`src/rtl/bf_ifetch.sv`:
```
// bf_ifetch -- instruction-fetch initiator for the bfcpu core.
//
// Fetches program bytes one at a time from the instruction memory and queues
// them in a small prefetch FIFO. The decoder reads the FIFO over a
// valid/ready handshake. A redirect aborts any outstanding fetch, flushes the
// FIFO and restarts fetching at the jump target.
//
// Ports:
//   clk, rst_n                 clock, asynchronous active-low reset
//   i_req, i_addr              fetch request / address (registered)
//   i_ack, i_rdata             memory acknowledge and returned byte
//   redirect, redirect_addr    one-cycle PC load (loop jump)
//   inst_valid, inst_ready     decoder handshake on the FIFO head
//   inst_data, inst_addr       byte and address at the FIFO head
//   fetch_done                 PC is at/after the program end, nothing in flight
//
// state   | meaning
// --------+---------------------------------------------------------------
// ST_GAP  | i_req low; masks a stale ack, then decides REQ / DONE / wait
// ST_REQ  | i_req high at i_addr=PC, waiting for i_ack
// ST_DONE | PC reached program end; idle until a redirect
module bf_ifetch #(
  parameter int unsigned i_addr_width = 16,
  parameter logic [31:0] i_mem_length = 32'd1024,
  parameter int unsigned fifo_depth   = 4
) (
  input  logic                    clk,
  input  logic                    rst_n,
  output logic                    i_req,
  output logic [i_addr_width-1:0] i_addr,
  input  logic                    i_ack,
  input  logic [7:0]              i_rdata,
  input  logic                    redirect,
  input  logic [i_addr_width-1:0] redirect_addr,
  output logic                    inst_valid,
  input  logic                    inst_ready,
  output logic [7:0]              inst_data,
  output logic [i_addr_width-1:0] inst_addr,
  output logic                    fetch_done
);

  localparam int unsigned PTR_W = (fifo_depth > 1) ? $clog2(fifo_depth) : 1;
  localparam int unsigned CNT_W = PTR_W + 1;
  localparam int unsigned CMP_W = (i_addr_width > 32) ? i_addr_width : 32;

  localparam logic [CNT_W-1:0]        FIFO_FULL = CNT_W'(fifo_depth);
  localparam logic [CNT_W-1:0]        CNT_ONE   = CNT_W'(1);
  localparam logic [PTR_W-1:0]        PTR_ONE   = PTR_W'(1);
  localparam logic [i_addr_width-1:0] PC_ONE    = i_addr_width'(1);
  localparam logic [CMP_W-1:0]        END_ADDR  = CMP_W'(i_mem_length);

  typedef enum logic [1:0] {
    ST_GAP  = 2'd0,
    ST_REQ  = 2'd1,
    ST_DONE = 2'd2
  } state_t;

  state_t                  state_q, state_d;
  logic [i_addr_width-1:0] pc_q, pc_d;
  logic                    i_req_q, i_req_d;
  logic [i_addr_width-1:0] i_addr_q, i_addr_d;
  logic                    fetch_done_q, fetch_done_d;

  logic [PTR_W-1:0]        rd_ptr_q, rd_ptr_d;
  logic [PTR_W-1:0]        wr_ptr_q, wr_ptr_d;
  logic [CNT_W-1:0]        count_q, count_d;
  logic [7:0]              data_q [fifo_depth];
  logic [7:0]              data_d [fifo_depth];
  logic [i_addr_width-1:0] addr_q [fifo_depth];
  logic [i_addr_width-1:0] addr_d [fifo_depth];

  logic push;
  logic pop;
  logic has_slot;
  logic at_end;

  // Redirect wins over both ack and pop: the ack belongs to the old stream
  // and the popped entry is being flushed anyway.
  always_comb begin
    pop      = (count_q != '0) && inst_ready && !redirect;
    push     = (state_q == ST_REQ) && i_ack && !redirect;
    // A slot freed by this cycle's pop counts, so a full FIFO being drained
    // does not cost an extra idle cycle.
    has_slot = (count_q != FIFO_FULL) || pop;
    // >= rather than == so a jump past the end also lands in DONE.
    at_end   = (CMP_W'(pc_q) >= END_ADDR);
  end

  always_comb begin
    state_d = state_q;
    pc_d    = pc_q;

    case (state_q)
      ST_GAP: begin
        if (at_end) begin
          state_d = ST_DONE;
        end else if (has_slot) begin
          state_d = ST_REQ;
        end
      end
      ST_REQ: begin
        if (i_ack) begin
          pc_d    = pc_q + PC_ONE;
          state_d = ST_GAP;
        end
      end
      ST_DONE: begin
        state_d = ST_DONE;
      end
      default: begin
        state_d = ST_GAP;
      end
    endcase

    if (redirect) begin
      state_d = ST_GAP;
      pc_d    = redirect_addr;
    end

    i_req_d      = (state_d == ST_REQ);
    fetch_done_d = (state_d == ST_DONE);
    // Address is only loaded as the request rises, so it is stable for the
    // whole REQ phase. REQ is only entered from GAP, where pc_d == pc_q.
    i_addr_d     = i_addr_q;
    if ((state_d == ST_REQ) && (state_q != ST_REQ)) begin
      i_addr_d = pc_d;
    end
  end

  always_comb begin
    rd_ptr_d = rd_ptr_q;
    wr_ptr_d = wr_ptr_q;
    count_d  = count_q;
    data_d   = data_q;
    addr_d   = addr_q;

    if (redirect) begin
      rd_ptr_d = '0;
      wr_ptr_d = '0;
      count_d  = '0;
    end else begin
      if (push) begin
        data_d[wr_ptr_q] = i_rdata;
        addr_d[wr_ptr_q] = pc_q;
        wr_ptr_d         = wr_ptr_q + PTR_ONE;
      end
      if (pop) begin
        rd_ptr_d = rd_ptr_q + PTR_ONE;
      end
      if (push && !pop) begin
        count_d = count_q + CNT_ONE;
      end else if (pop && !push) begin
        count_d = count_q - CNT_ONE;
      end
    end
  end

  always_ff @(posedge clk or negedge rst_n) begin
    if (!rst_n) begin
      state_q      <= ST_GAP;
      pc_q         <= '0;
      i_req_q      <= 1'b0;
      i_addr_q     <= '0;
      fetch_done_q <= 1'b0;
      rd_ptr_q     <= '0;
      wr_ptr_q     <= '0;
      count_q      <= '0;
      for (int i = 0; i < int'(fifo_depth); i++) begin
        data_q[i] <= '0;
        addr_q[i] <= '0;
      end
    end else begin
      state_q      <= state_d;
      pc_q         <= pc_d;
      i_req_q      <= i_req_d;
      i_addr_q     <= i_addr_d;
      fetch_done_q <= fetch_done_d;
      rd_ptr_q     <= rd_ptr_d;
      wr_ptr_q     <= wr_ptr_d;
      count_q      <= count_d;
      data_q       <= data_d;
      addr_q       <= addr_d;
    end
  end

  assign i_req      = i_req_q;
  assign i_addr     = i_addr_q;
  assign fetch_done = fetch_done_q;
  assign inst_valid = (count_q != '0);
  assign inst_data  = data_q[rd_ptr_q];
  assign inst_addr  = addr_q[rd_ptr_q];

endmodule

```
`config.mk`:
```
export PLATFORM = ihp-sg13g2
export DESIGN_NAME = bf_ifetch
export DESIGN_NICKNAME = d
export VERILOG_FILES = /design/src/rtl/bf_ifetch.sv
export SDC_FILE = /design/constraint.sdc
export NUM_CORES = 1
export LEC_CHECK = 0
export BUFFER_PORTS_ARGS = -buffer_cell sg13g2_buf_2
export CAP_MARGIN = 25
export CORE_MARGIN = 25
export CORE_UTILIZATION = 50
export DETAILED_ROUTE_END_ITERATION = 6
export GPL_TIMING_DRIVEN = 1
export PLACE_DENSITY = 0.8
export SYNTH_ARGS = -nofsm -noshare
export SYNTH_HDL_FRONTEND = slang
export SYNTH_SLANG_ARGS = --single-unit
```
`constraint.sdc`:
```
create_clock -name clk -period 1.4 [get_ports clk]
set_input_delay 0.28 -clock clk [delete_from_list [all_inputs] [get_ports clk]]
set_output_delay 0.28 -clock clk [all_outputs]
set_load 0.02 [all_outputs]
```
==> reports/summary.txt, run 1 <==
Status: finished, violations left
Violated checks: max-fanout violations
Clock period minus final worst setup slack: 1.39 ns
Sequential-to-total area share from yosys stat: 56.6%
Final nets: 656
Area grow syn2layout: 19.4%
PortBufs: 71
CP Capture Type: output pin
Dominant cells by area after synthesis: dfrbpq_1, mux2_1, mux4_1, buf_8, mux2_2
RR Startpoint: pc_q[2]$_DFF_PN0_
Initial antenna violation count: 0
Final Hold Violating Endpoints: 0
Worst-margin pin slew: 0.253 ns
Max-cap violation count: 0
Area of the mapped netlist: 0.0119 sq mm
Final Setup Violations: 0
Number of synthesized register bits: 137
Power Internal: 8940 uW
1st-iter DRT viols: 219
First-pass GRT wire length: 32,600 microns
Logic pwr share: 3.3%
Mapped Cells: 468
CORE AREA: 0.0232 sq mm
Post-route ant nets: 0
Peak VDD IR: 7.83 mV
Flop pwr share: 51.3%
Grt total ovfl: 0
Later-pin clock latency in the skew report: 0.38 ns
Metal2 WL: 10,900 microns
Fraction of layout instances using a drive strength above 1: 25.9%
Ys Warns: 1
Primary FF master, synth: dfrbpq_1
Placed Cells incl. Taps: 575
Multi-input logic area: 0.00434 sq mm
Tapcell Cnt: 0
Most frequent cells after synthesis: dfrbpq_1, mux2_1, mux4_1, buf_2, nor2b_1
RD Place Congestion: 0.514
Die ar.: 0.0416 sq mm
Switch share: 15.8%
R2r endpoint: pc_q[12]$_DFF_PN0_
CTS tree: built
RSZ-0062 raised after global routing: true
Data required time of the worst path: 1.12 ns
Hold Crit Endpoint: pc_q[4]$_DFF_PN0_
Fmax: 719 MHz
Post-synth top area share: 56.6%
Global-route usage over all layers: 6.80%
Detailed placement HPWL: 15,400 microns
Most numerous cell in the Yosys netlist: dfrbpq_1
Drt wl/cell: 33.1 microns
Initial Util: 51.2%
Die extent in y: 204 microns
CP max FO: 5
Die W: 204 microns
Period utilisation layout: 99.3%
Vias per cell: 6.52
Hold_sp: redirect_addr[4]
Pins over their fanout limit: 1
Largest net degree at the start of global routing: 17
Final Cell Area: 0.0142 sq mm
CTS buffer count: 49
DRC violations left: 0
WHS Path Cells: 2
Root buffer cell: buf_8
Area leader, netlist: dfrbpq_1
Instance area at placement: 0.0125 sq mm
Diodes inserted: 0
Final Skew: 0.0260 ns
Worst path arrival time: 1.11 ns
Fillers: 1,046
Clock transition at path regs: 0.02 ns
Sequential cell area: 0.00672 sq mm
Kind of critical path: reg2out
Static Leak: 0.687 uW
WL Metal3: 9770 microns
Cell variety after synth: 33
First-pass iteration count of the detailed router: 4
Clk sink count: 137
Metal4 wire len: 305 microns
Syn avg cell area: 25.3 sq um
Boundary Pins: 72
NetSw: 1680 uW
Worst reg2reg path depth: 6
Filler-free cell count of the finished design: 634
Min-Delay Path Class: in2reg
DRT Wirelength: 21,000 microns
CTS max path bufs: 3
Slew headroom: 89.9%
Worst Setup Start Kind: register
Number of global-route vias before repair: 4,569
Slew Limit Fails: 0
FF-to-FF setup slack: 0.11 ns
Clock power frac: 45.4%
H-tree depth: 5
Syn_nets: 497
Power Dens Cells: 750 mW/mm^2
Total power: 10,600 uW
Vias: 4,136
Num rows: 40
-- flip-flops by register name, indices dropped and copies added, names as in the netlist --
| signal | cells |
|---|---|
| i_addr | 16 |
| data_q | 32 |
| state_q | 1 |
| pc_q | 16 |
| rd_ptr_q | 2 |
| wr_ptr_q | 2 |
| fetch_done | 1 |
| addr_q | 64 |
| count_q | 3 |
-- timing repair --
item	in CTS	in global routing
hold buffers	0	0
setup buffers	0	1
endpoints found under the setup margin	24	17
pin swaps	0	2
resized for setup	14	2
-- layout by cell type, fill, tap and decap left out, drive strengths merged --
cell type    n
nor3         8
mux4        24
a22oi        6
xor2         6
or4          1
and2         6
inv         17
a21oi        5
nor2b       16
buf        206
o21ai        5
and4         2
and3         1
nand2b      13
mux2       113
nand4        5
or3          2
nor4         8
nor2        14
dfrbpq     137
nand3       11
nand2       15
nand3b       5
or2          1
a21o         2
xnor2        5
-- power groups by stage --
stage	Combinational, uW	Sequential [uW]	Clock [uW]
2_1_floorplan	257	5470	0
3_3_place_gp	335	5480	0
3_5_place_dp	351	5480	0
4_1_cts	355	5440	4840
5_1_grt	390	5450	5050
6_report	354	5440	4820
-- worst max-delay path, cell delays in order (launching register included) --
cell and delay, ns:
dfrbpq_2 0.25, buf_8 0.13, mux4_1 0.26, buf_2 0.12
-- through the flow --
stage	TNS [ns]	setup WS, ns	utilization (%)	hold WS, ns
after floorplan	0	0.216	-	0.299
after global placement	0	0.0266	54.1	0.265
after detailed placement	-0.0160	-0.0160	54.1	0.268
after CTS	-0.0753	-0.0211	61.1	0.0844
after global routing	-0.216	-0.0387	61.2	0.0440
final	0	0.00910	61.2	0.0941
-- metal layers --
metal	up-vias	track usage (%)	part of all wire (%)
Metal2	1945	16.2	52
Metal3	65	11.4	47
Metal4	0	0	1.5
Metal5	-	0	0
Metal1	2126	-	-
-- how the worst max path moves through the flow --
stage	from	end	slack [ns]
2_1_floorplan	pc_q[11]$_DFF_PN0_	i_addr[7]$_DFFE_PN0P_	0.22
3_3_place_gp	i_ack	addr_q[54]$_DFFE_PN0P_	0.03
3_5_place_dp	i_ack	pc_q[12]$_DFF_PN0_	-0.02
4_1_cts	rd_ptr_q[0]$_DFFE_PN0P_	inst_addr[8]	-0.02
5_1_grt	rd_ptr_q[0]$_DFFE_PN0P_	inst_addr[9]	-0.04
6_report	rd_ptr_q[0]$_DFFE_PN0P_	inst_addr[9]	0.009
-- cells by family (layout without fill, tap and decap cells) --
logic type / count (synthesis) / count (layout) / synth area share [%]
AOI/OAI and AO/OA: 18 / 18 / 1.53
xor gates and xnor gates: 11 / 11 / 1.35
buffers and inverters: 57 / 223 / 6.79
DFF: 137 / 137 / 56.6
muxes: 137 / 137 / 25.1
and+or+nand+nor: 108 / 108 / 8.61
-- area by class of cell --
type	instances	area share, %
Clock inverter	9	0.346
Sequential cell	137	47.4
Timing Repair Buffer	157	10.7
Multi-Input combinational cell	274	30.7
Inverter	8	0.307
Clock buffer	49	10.6
No activity file was read; power rests on OpenSTA's default activity.
==> inputs of run 2 (changes only) <==
--- a/config.mk
+++ b/config.mk
@@ -11,7 +11,7 @@
 export CORE_UTILIZATION = 50
 export DETAILED_ROUTE_END_ITERATION = 6
 export GPL_TIMING_DRIVEN = 1
-export PLACE_DENSITY = 0.8
+export PLACE_DENSITY = 0.72
 export SYNTH_ARGS = -nofsm -noshare
 export SYNTH_HDL_FRONTEND = slang
 export SYNTH_SLANG_ARGS = --single-unit
==> reports/summary.txt, run 2 (same netlist as run 1, synthesis figures left out) <==
Hold Crit Endpoint: pc_q[7]$_DFF_PN0_ (was pc_q[4]$_DFF_PN0_)
PortBufs: 71 (unchanged)
Post-CTS Hold Fix Bufs: 0 (unchanged)
DRT Wirelength: 20,400 microns (was 21,000 microns)
Die ar.: 0.0416 sq mm (unchanged)
Static Leak: 0.675 uW (was 0.687 uW)
CTS buffer count: 49 (unchanged)
Number of global-route vias before repair: 4,548 (was 4,569)
Slew headroom: 89.8% (was 89.9%)
Commonest cells after routing, fill and taps aside: dfrbpq_1, mux2_1, buf_2, buf_8, buf_1 (was dfrbpq_1, mux2_1, buf_2, buf_1, buf_8)
Post-route ant nets: 0 (unchanged)
Tapcell Cnt: 0 (unchanged)
Power Dens Cells: 737 mW/mm^2 (was 750 mW/mm^2)
Commonest non-fill, non-tap cell in the layout: dfrbpq_1 (unchanged)
Total power: 10,600 uW (about the same)
Min-Delay Path Class: in2reg (unchanged)
First-pass GRT wire length: 31,800 microns (was 32,600 microns)
Final Util: 62.1% (was 61.2%)
Final nets: 657 (was 656)
Area grow syn2layout: 21.2% (was 19.4%)
Slew Limit Fails: 0 (unchanged)
Metal4 wire len: 74 microns (was 305 microns)
1st-iter DRT viols: 226 (was 219)
DRC violations left: 0 (unchanged)
WL Metal3: 9570 microns (was 9770 microns)
Status: finished, violations left (unchanged)
R2r endpoint: pc_q[14]$_DFF_PN0_ (was pc_q[12]$_DFF_PN0_)
CP max FO: 7 (was 5)
Metal2 WL: 10,700 microns (was 10,900 microns)
CP Capture Type: output pin (unchanged)
Period utilisation layout: 98.3% (was 99.3%)
Largest net degree at the start of global routing: 17 (unchanged)
Later-pin clock latency in the skew report: 0.36 ns (was 0.38 ns)
Clock transition at path regs: 0.03 ns (was 0.02 ns)
Global-route usage over all layers: 6.63% (was 6.80%)
Worst path arrival time: 1.10 ns (was 1.11 ns)
Max FFs per register: 64 (unchanged)
Die extent in y: 204 microns (unchanged)
H-tree depth: 5 (unchanged)
RD Place Congestion: 0.518 (was 0.514)
Placed Cells incl. Taps: 570 (was 575)
Clk sink count: 137 (unchanged)
Fillers: 1,058 (was 1,046)
Die W: 204 microns (unchanged)
First-pass iteration count of the detailed router: 4 (unchanged)
Initial Util: 51.2% (unchanged)
Clock period minus final worst setup slack: 1.38 ns (was 1.39 ns)
Diodes inserted: 0 (unchanged)
Vias per cell: 6.38 (was 6.52)
Final Setup Violations: 0 (unchanged)
FF-to-FF setup slack: 0.09 ns (was 0.11 ns)
Fmax: 727 MHz (was 719 MHz)
Final WS setup: 0.0242 ns (was 0.00910 ns)
CTS max path bufs: 3 (unchanged)
Final Hold Violating Endpoints: 0 (unchanged)
Violated checks: max-fanout violations (unchanged)
Kind of critical path: reg2out (unchanged)
Detailed placement HPWL: 14,900 microns (was 15,400 microns)
Root buffer cell: buf_8 (unchanged)
Worst Setup Start Kind: register (unchanged)
Worst reg2reg path depth: 6 (unchanged)
Setup WS pre-CTS: -0.0211 ns (was -0.0160 ns)
Fraction of layout instances using a drive strength above 1: 27.2% (was 25.9%)
Data required time of the worst path: 1.12 ns (about the same)
WHS: 0.110 ns (was 0.0941 ns)
Initial antenna violation count: 0 (unchanged)
Drt wl/cell: 32.1 microns (was 33.1 microns)
CORE AREA: 0.0232 sq mm (unchanged)
Worst-margin pin slew: 0.257 ns (was 0.253 ns)
RR Startpoint: fetch_done$_DFF_PN0_ (was pc_q[2]$_DFF_PN0_)
CTS tree: built (unchanged)
Num rows: 40 (unchanged)
RSZ-0062 raised after global routing: true (unchanged)
Max-cap violation count: 0 (unchanged)
WHS Path Cells: 2 (unchanged)
Hold_sp: redirect_addr[7] (was redirect_addr[4])
Boundary Pins: 72 (unchanged)
Filler-free cell count of the finished design: 635 (was 634)
Largest registers: addr_q: 64 flops, data_q: 32 flops (unchanged)
Final Skew: 0.00558 ns (was 0.0260 ns)
Vias: 4,051 (was 4,136)
Most flops, register: addr_q (unchanged)
Peak VDD IR: 6.49 mV (was 7.83 mV)
Grt total ovfl: 0 (unchanged)
Pins over their fanout limit: 1 (unchanged)
==> run 2: stage by stage <==
step	TNS (ns)	area (sq um)
after global placement	0	12600
after floorplan	0	11900
final	0	14400
after detailed placement	-0.0493	12600
after CTS	-0.0114	14300
after global routing	-0.397	14400
==> run 2: per-layer routing <==
metal	up-vias	part of all wire, %	global-route usage [%]
Metal5	-	0	0
Metal4	0	0.36	0
Metal3	24	47	11.4
Metal2	1899	53	15.6
Metal1	2128	-	-
==> run 2: layout make-up <==
class,count,area (sq um),share of cell area [%]
inverters,8,43.5,0.303
clock buffers,49,1500,10.5
clock inverters,9,49.0,0.341
multi-input cells,274,4340,30.2
repair buffers,158,1720,12.0
flip-flops and latches,137,6720,46.7
==> run 2: worst max path at each step <==
stage	startpoint	to	cells after the start
after detailed placement	i_ack	pc_q[14]$_DFF_PN0_	7
after global placement	i_ack	pc_q[15]$_DFF_PN0_	7
after floorplan	pc_q[11]$_DFF_PN0_	i_addr[7]$_DFFE_PN0P_	7
after global routing	rd_ptr_q[0]$_DFFE_PN0P_	inst_addr[8]	4
final	rd_ptr_q[0]$_DFFE_PN0P_	inst_addr[11]	4
after CTS	rd_ptr_q[0]$_DFFE_PN0P_	inst_addr[11]	4
==> run 2: repair_timing <==
action | in CTS | in global routing
resized for setup | 12 | 12
pin swaps | 0 | 1
setup endpoints to repair | 23 | 25
setup buffers | 4 | 3
==> run 2: power breakdown <==
part	switching [uW]	internal (uW)
registers	49.2	5390
logic	209	150
clock network	1400	3400
total	1660	8940
==> run 2: worst max-delay path, cell delays in order (launching register included) <==
cell	delay (ns)
dfrbpq_2	0.19
buf_8	0.09
buf_8	0.07
mux4_1	0.27
buf_8	0.11
==> inputs of run 3 (changes only) <==
--- a/config.mk
+++ b/config.mk
@@ -11,7 +11,7 @@
 export CORE_UTILIZATION = 50
 export DETAILED_ROUTE_END_ITERATION = 6
 export GPL_TIMING_DRIVEN = 1
-export PLACE_DENSITY = 0.72
+export PLACE_DENSITY_LB_ADDON = 0.12
 export SYNTH_ARGS = -nofsm -noshare
 export SYNTH_HDL_FRONTEND = slang
 export SYNTH_SLANG_ARGS = --single-unit
==> reports/summary.txt, run 3 (same netlist as run 1, synthesis figures left out) <==
Status: finished, violations left (unchanged)
Violated checks: max-fanout violations, negative setup slack (was max-fanout violations)
Global-route usage over all layers: 6.77% (was 6.63%)
Clock period minus final worst setup slack: 1.40 ns (was 1.38 ns)
Vias per cell: 6.41 (was 6.38)
Area grow syn2layout: 20.9% (was 21.2%)
Slew Limit Fails: 0 (unchanged)
Final Hold Violating Endpoints: 0 (unchanged)
Max-cap violation count: 0 (unchanged)
Boundary Pins: 72 (unchanged)
Final Setup Violations: 1 (was 0)
H-tree depth: 5 (unchanged)
RR Startpoint: fetch_done$_DFF_PN0_ (unchanged)
Min-Delay Path Class: in2reg (unchanged)
Fillers: 1,103 (was 1,058)
Most flops, register: addr_q (unchanged)
WHS Path Cells: 3 (was 2)
Final Skew: 0.0106 ns (was 0.00558 ns)
CORE AREA: 0.0232 sq mm (unchanged)
Die W: 204 microns (unchanged)
Static Leak: 0.665 uW (was 0.675 uW)
Power Dens Cells: 739 mW/mm^2 (was 737 mW/mm^2)
Clock power frac: 45.3% (about the same)
Data required time of the worst path: 1.12 ns (about the same)
Hold Crit Endpoint: pc_q[9]$_DFF_PN0_ (was pc_q[7]$_DFF_PN0_)
Slowest library cell on the worst path: mux4_1 (unchanged)
CTS tree: built (unchanged)
Drt wl/cell: 32.5 microns (was 32.1 microns)
Fraction of layout instances using a drive strength above 1: 27.0% (was 27.2%)
Switch share: 15.6% (was 15.7%)
Power Internal: 8940 uW (about the same)
Slew headroom: 89.3% (was 89.8%)
First-pass GRT wire length: 32,100 microns (was 31,800 microns)
Detailed placement HPWL: 15,300 microns (was 14,900 microns)
Clk sink count: 137 (unchanged)
Pins over their fanout limit: 1 (unchanged)
Vias: 4,101 (was 4,051)
Crit path buf inv count: 3 (unchanged)
Grt total ovfl: 0 (unchanged)
Root buffer cell: buf_8 (unchanged)
Clock transition at path regs: 0.02 ns (was 0.03 ns)
Initial Util: 51.2% (unchanged)
Final Cell Area: 0.0143 sq mm (was 0.0144 sq mm)
Diodes inserted: 0 (unchanged)
DRC violations left: 0 (unchanged)
Num rows: 40 (unchanged)
Final WS setup: -0.00157 ns (was 0.0242 ns)
Hold_sp: redirect_addr[9] (was redirect_addr[7])
Setup WS pre-CTS: -0.0344 ns (was -0.0211 ns)
NetSw: 1650 uW (was 1660 uW)
RSZ-0062 raised after global routing: true (unchanged)
CTS buffer count: 49 (unchanged)
Fmax: 713 MHz (was 727 MHz)
Commonest non-fill, non-tap cell in the layout: dfrbpq_1 (unchanged)
Worst reg2reg path depth: 8 (was 6)
Total power: 10,600 uW (about the same)
Cell family with most CP delay: buffers and inverters (unchanged)
Worst path arrival time: 1.12 ns (was 1.10 ns)
Largest net degree at the start of global routing: 17 (unchanged)
Instance area at placement: 0.0125 sq mm (was 0.0126 sq mm)
Commonest cells after routing, fill and taps aside: dfrbpq_1, mux2_1, buf_2, buf_1, buf_8 (was dfrbpq_1, mux2_1, buf_2, buf_8, buf_1)
WL Metal3: 10000 microns (was 9570 microns)
DRT Wirelength: 20,800 microns (was 20,400 microns)
Initial antenna violation count: 0 (unchanged)
Later-pin clock latency in the skew report: 0.37 ns (was 0.36 ns)
Largest registers: addr_q: 64 flops, data_q: 32 flops (unchanged)
CP max FO: 7 (unchanged)
RD Place Congestion: 0.501 (was 0.518)
Logic pwr share: 3.4% (about the same)
Max FFs per register: 64 (unchanged)
Tapcell Cnt: 0 (unchanged)
Worst Setup Start Kind: register (unchanged)
Final nets: 662 (was 657)
First-pass iteration count of the detailed router: 4 (unchanged)
Die extent in y: 204 microns (unchanged)
Metal2 WL: 10,700 microns (about the same)
R2r endpoint: count_q[2]$_DFFE_PN0P_ (was pc_q[14]$_DFF_PN0_)
Post-route ant nets: 0 (unchanged)
Number of global-route vias before repair: 4,573 (was 4,548)
Kind of critical path: reg2out (unchanged)
Die ar.: 0.0416 sq mm (unchanged)
1st-iter DRT viols: 127 (was 226)
Peak VDD IR: 6.40 mV (was 6.49 mV)
CTS max path bufs: 3 (unchanged)
Period utilisation layout: 100% (was 98.3%)
Post-CTS Hold Fix Bufs: 0 (unchanged)
FF-to-FF setup slack: 0.10 ns (was 0.09 ns)
PortBufs: 71 (unchanged)
CP Capture Type: output pin (unchanged)
Metal4 wire len: 129 microns (was 74 microns)
Setup TNS: -0.00157 ns (was 0 ns)
Slowest stage delay, CP: 0.25 ns (was 0.27 ns)
Flop pwr share: 51.3% (about the same)
Critical path, cell by cell: buf_8, buf_1, mux4_1, buf_2 (was buf_8, buf_8, mux4_1, buf_8)
Worst-margin pin slew: 0.269 ns (was 0.257 ns)
## run 3: changes by cell type in the layout (fill, tap and decap cells not counted)
cell / previous run / this run
buf_4: 8 / 11
buf_16: 16 / 18
buf_8: 56 / 45
buf_2: 79 / 85
buf_1: 48 / 53
## run 3: how the worst max path moves through the flow
stage	slack, ns	cells past startpoint	to	startpoint
after detailed placement	-0.03	7	i_addr[6]$_DFFE_PN0P_	i_ack
after global routing	-0.04	4	inst_addr[13]	rd_ptr_q[0]$_DFFE_PN0P_
final	-0.002	4	inst_addr[10]	rd_ptr_q[0]$_DFFE_PN0P_
after CTS	-0.03	4	inst_addr[7]	rd_ptr_q[0]$_DFFE_PN0P_
after global placement	-0.01	7	pc_q[6]$_DFF_PN0_	i_ack
after floorplan	0.22	7	i_addr[7]$_DFFE_PN0P_	pc_q[11]$_DFF_PN0_
## run 3: what timing repair did
item,4_1_cts,5_1_grt
setup buffers,5,4
resized for setup,11,11
setup endpoints to repair,23,27
## run 3: metrics by stage
step | std cells | hold slack, ns | utilization, %
global route | 640 | 0.0814 | 62.0
finish | 640 | 0.0991 | 62.0
CTS | 636 | 0.0779 | 61.3
global placement | 573 | 0.263 | 54.1
floorplan | 468 | 0.299 | -
detailed placement | 573 | 0.269 | 54.1
## run 3: worst reg2reg max path: stages, from the launching register on
cell and delay [ns]:
dfrbpq_1 0.22, nand3b_1 0.10, buf_4 0.10, buf_1 0.14, buf_1 0.17, buf_1 0.15, inv_1 0.06, and4_1 0.09
nor4_1 0.12
## run 3: layer usage
layer	up-vias	part of all wire, %	global-route usage (%)
Metal5	-	0	0
Metal4	0	0.62	0
Metal3	43	48	11.6
Metal2	1923	51	15.9
Metal1	2135	-	-
## run 3: layout make-up
| class | instances | area [sq um] | area share [%] |
|---|---|---|---|
| multi-input cells | 274 | 4340 | 30.3 |
| inverters | 8 | 43.5 | 0.304 |
| repair buffers | 163 | 1690 | 11.8 |
| clock buffers | 49 | 1500 | 10.5 |
| flip-flops and latches | 137 | 6720 | 46.8 |
| clock inverters | 9 | 49.0 | 0.342 |
## run 3: power by group through the flow
stage	clock network (uW)	registers [uW]	logic, uW
6_report	4800	5440	358
5_1_grt	5040	5450	395
4_1_cts	4840	5440	360
3_5_place_dp	0	5480	358
3_3_place_gp	0	5480	348
2_1_floorplan	0	5470	257
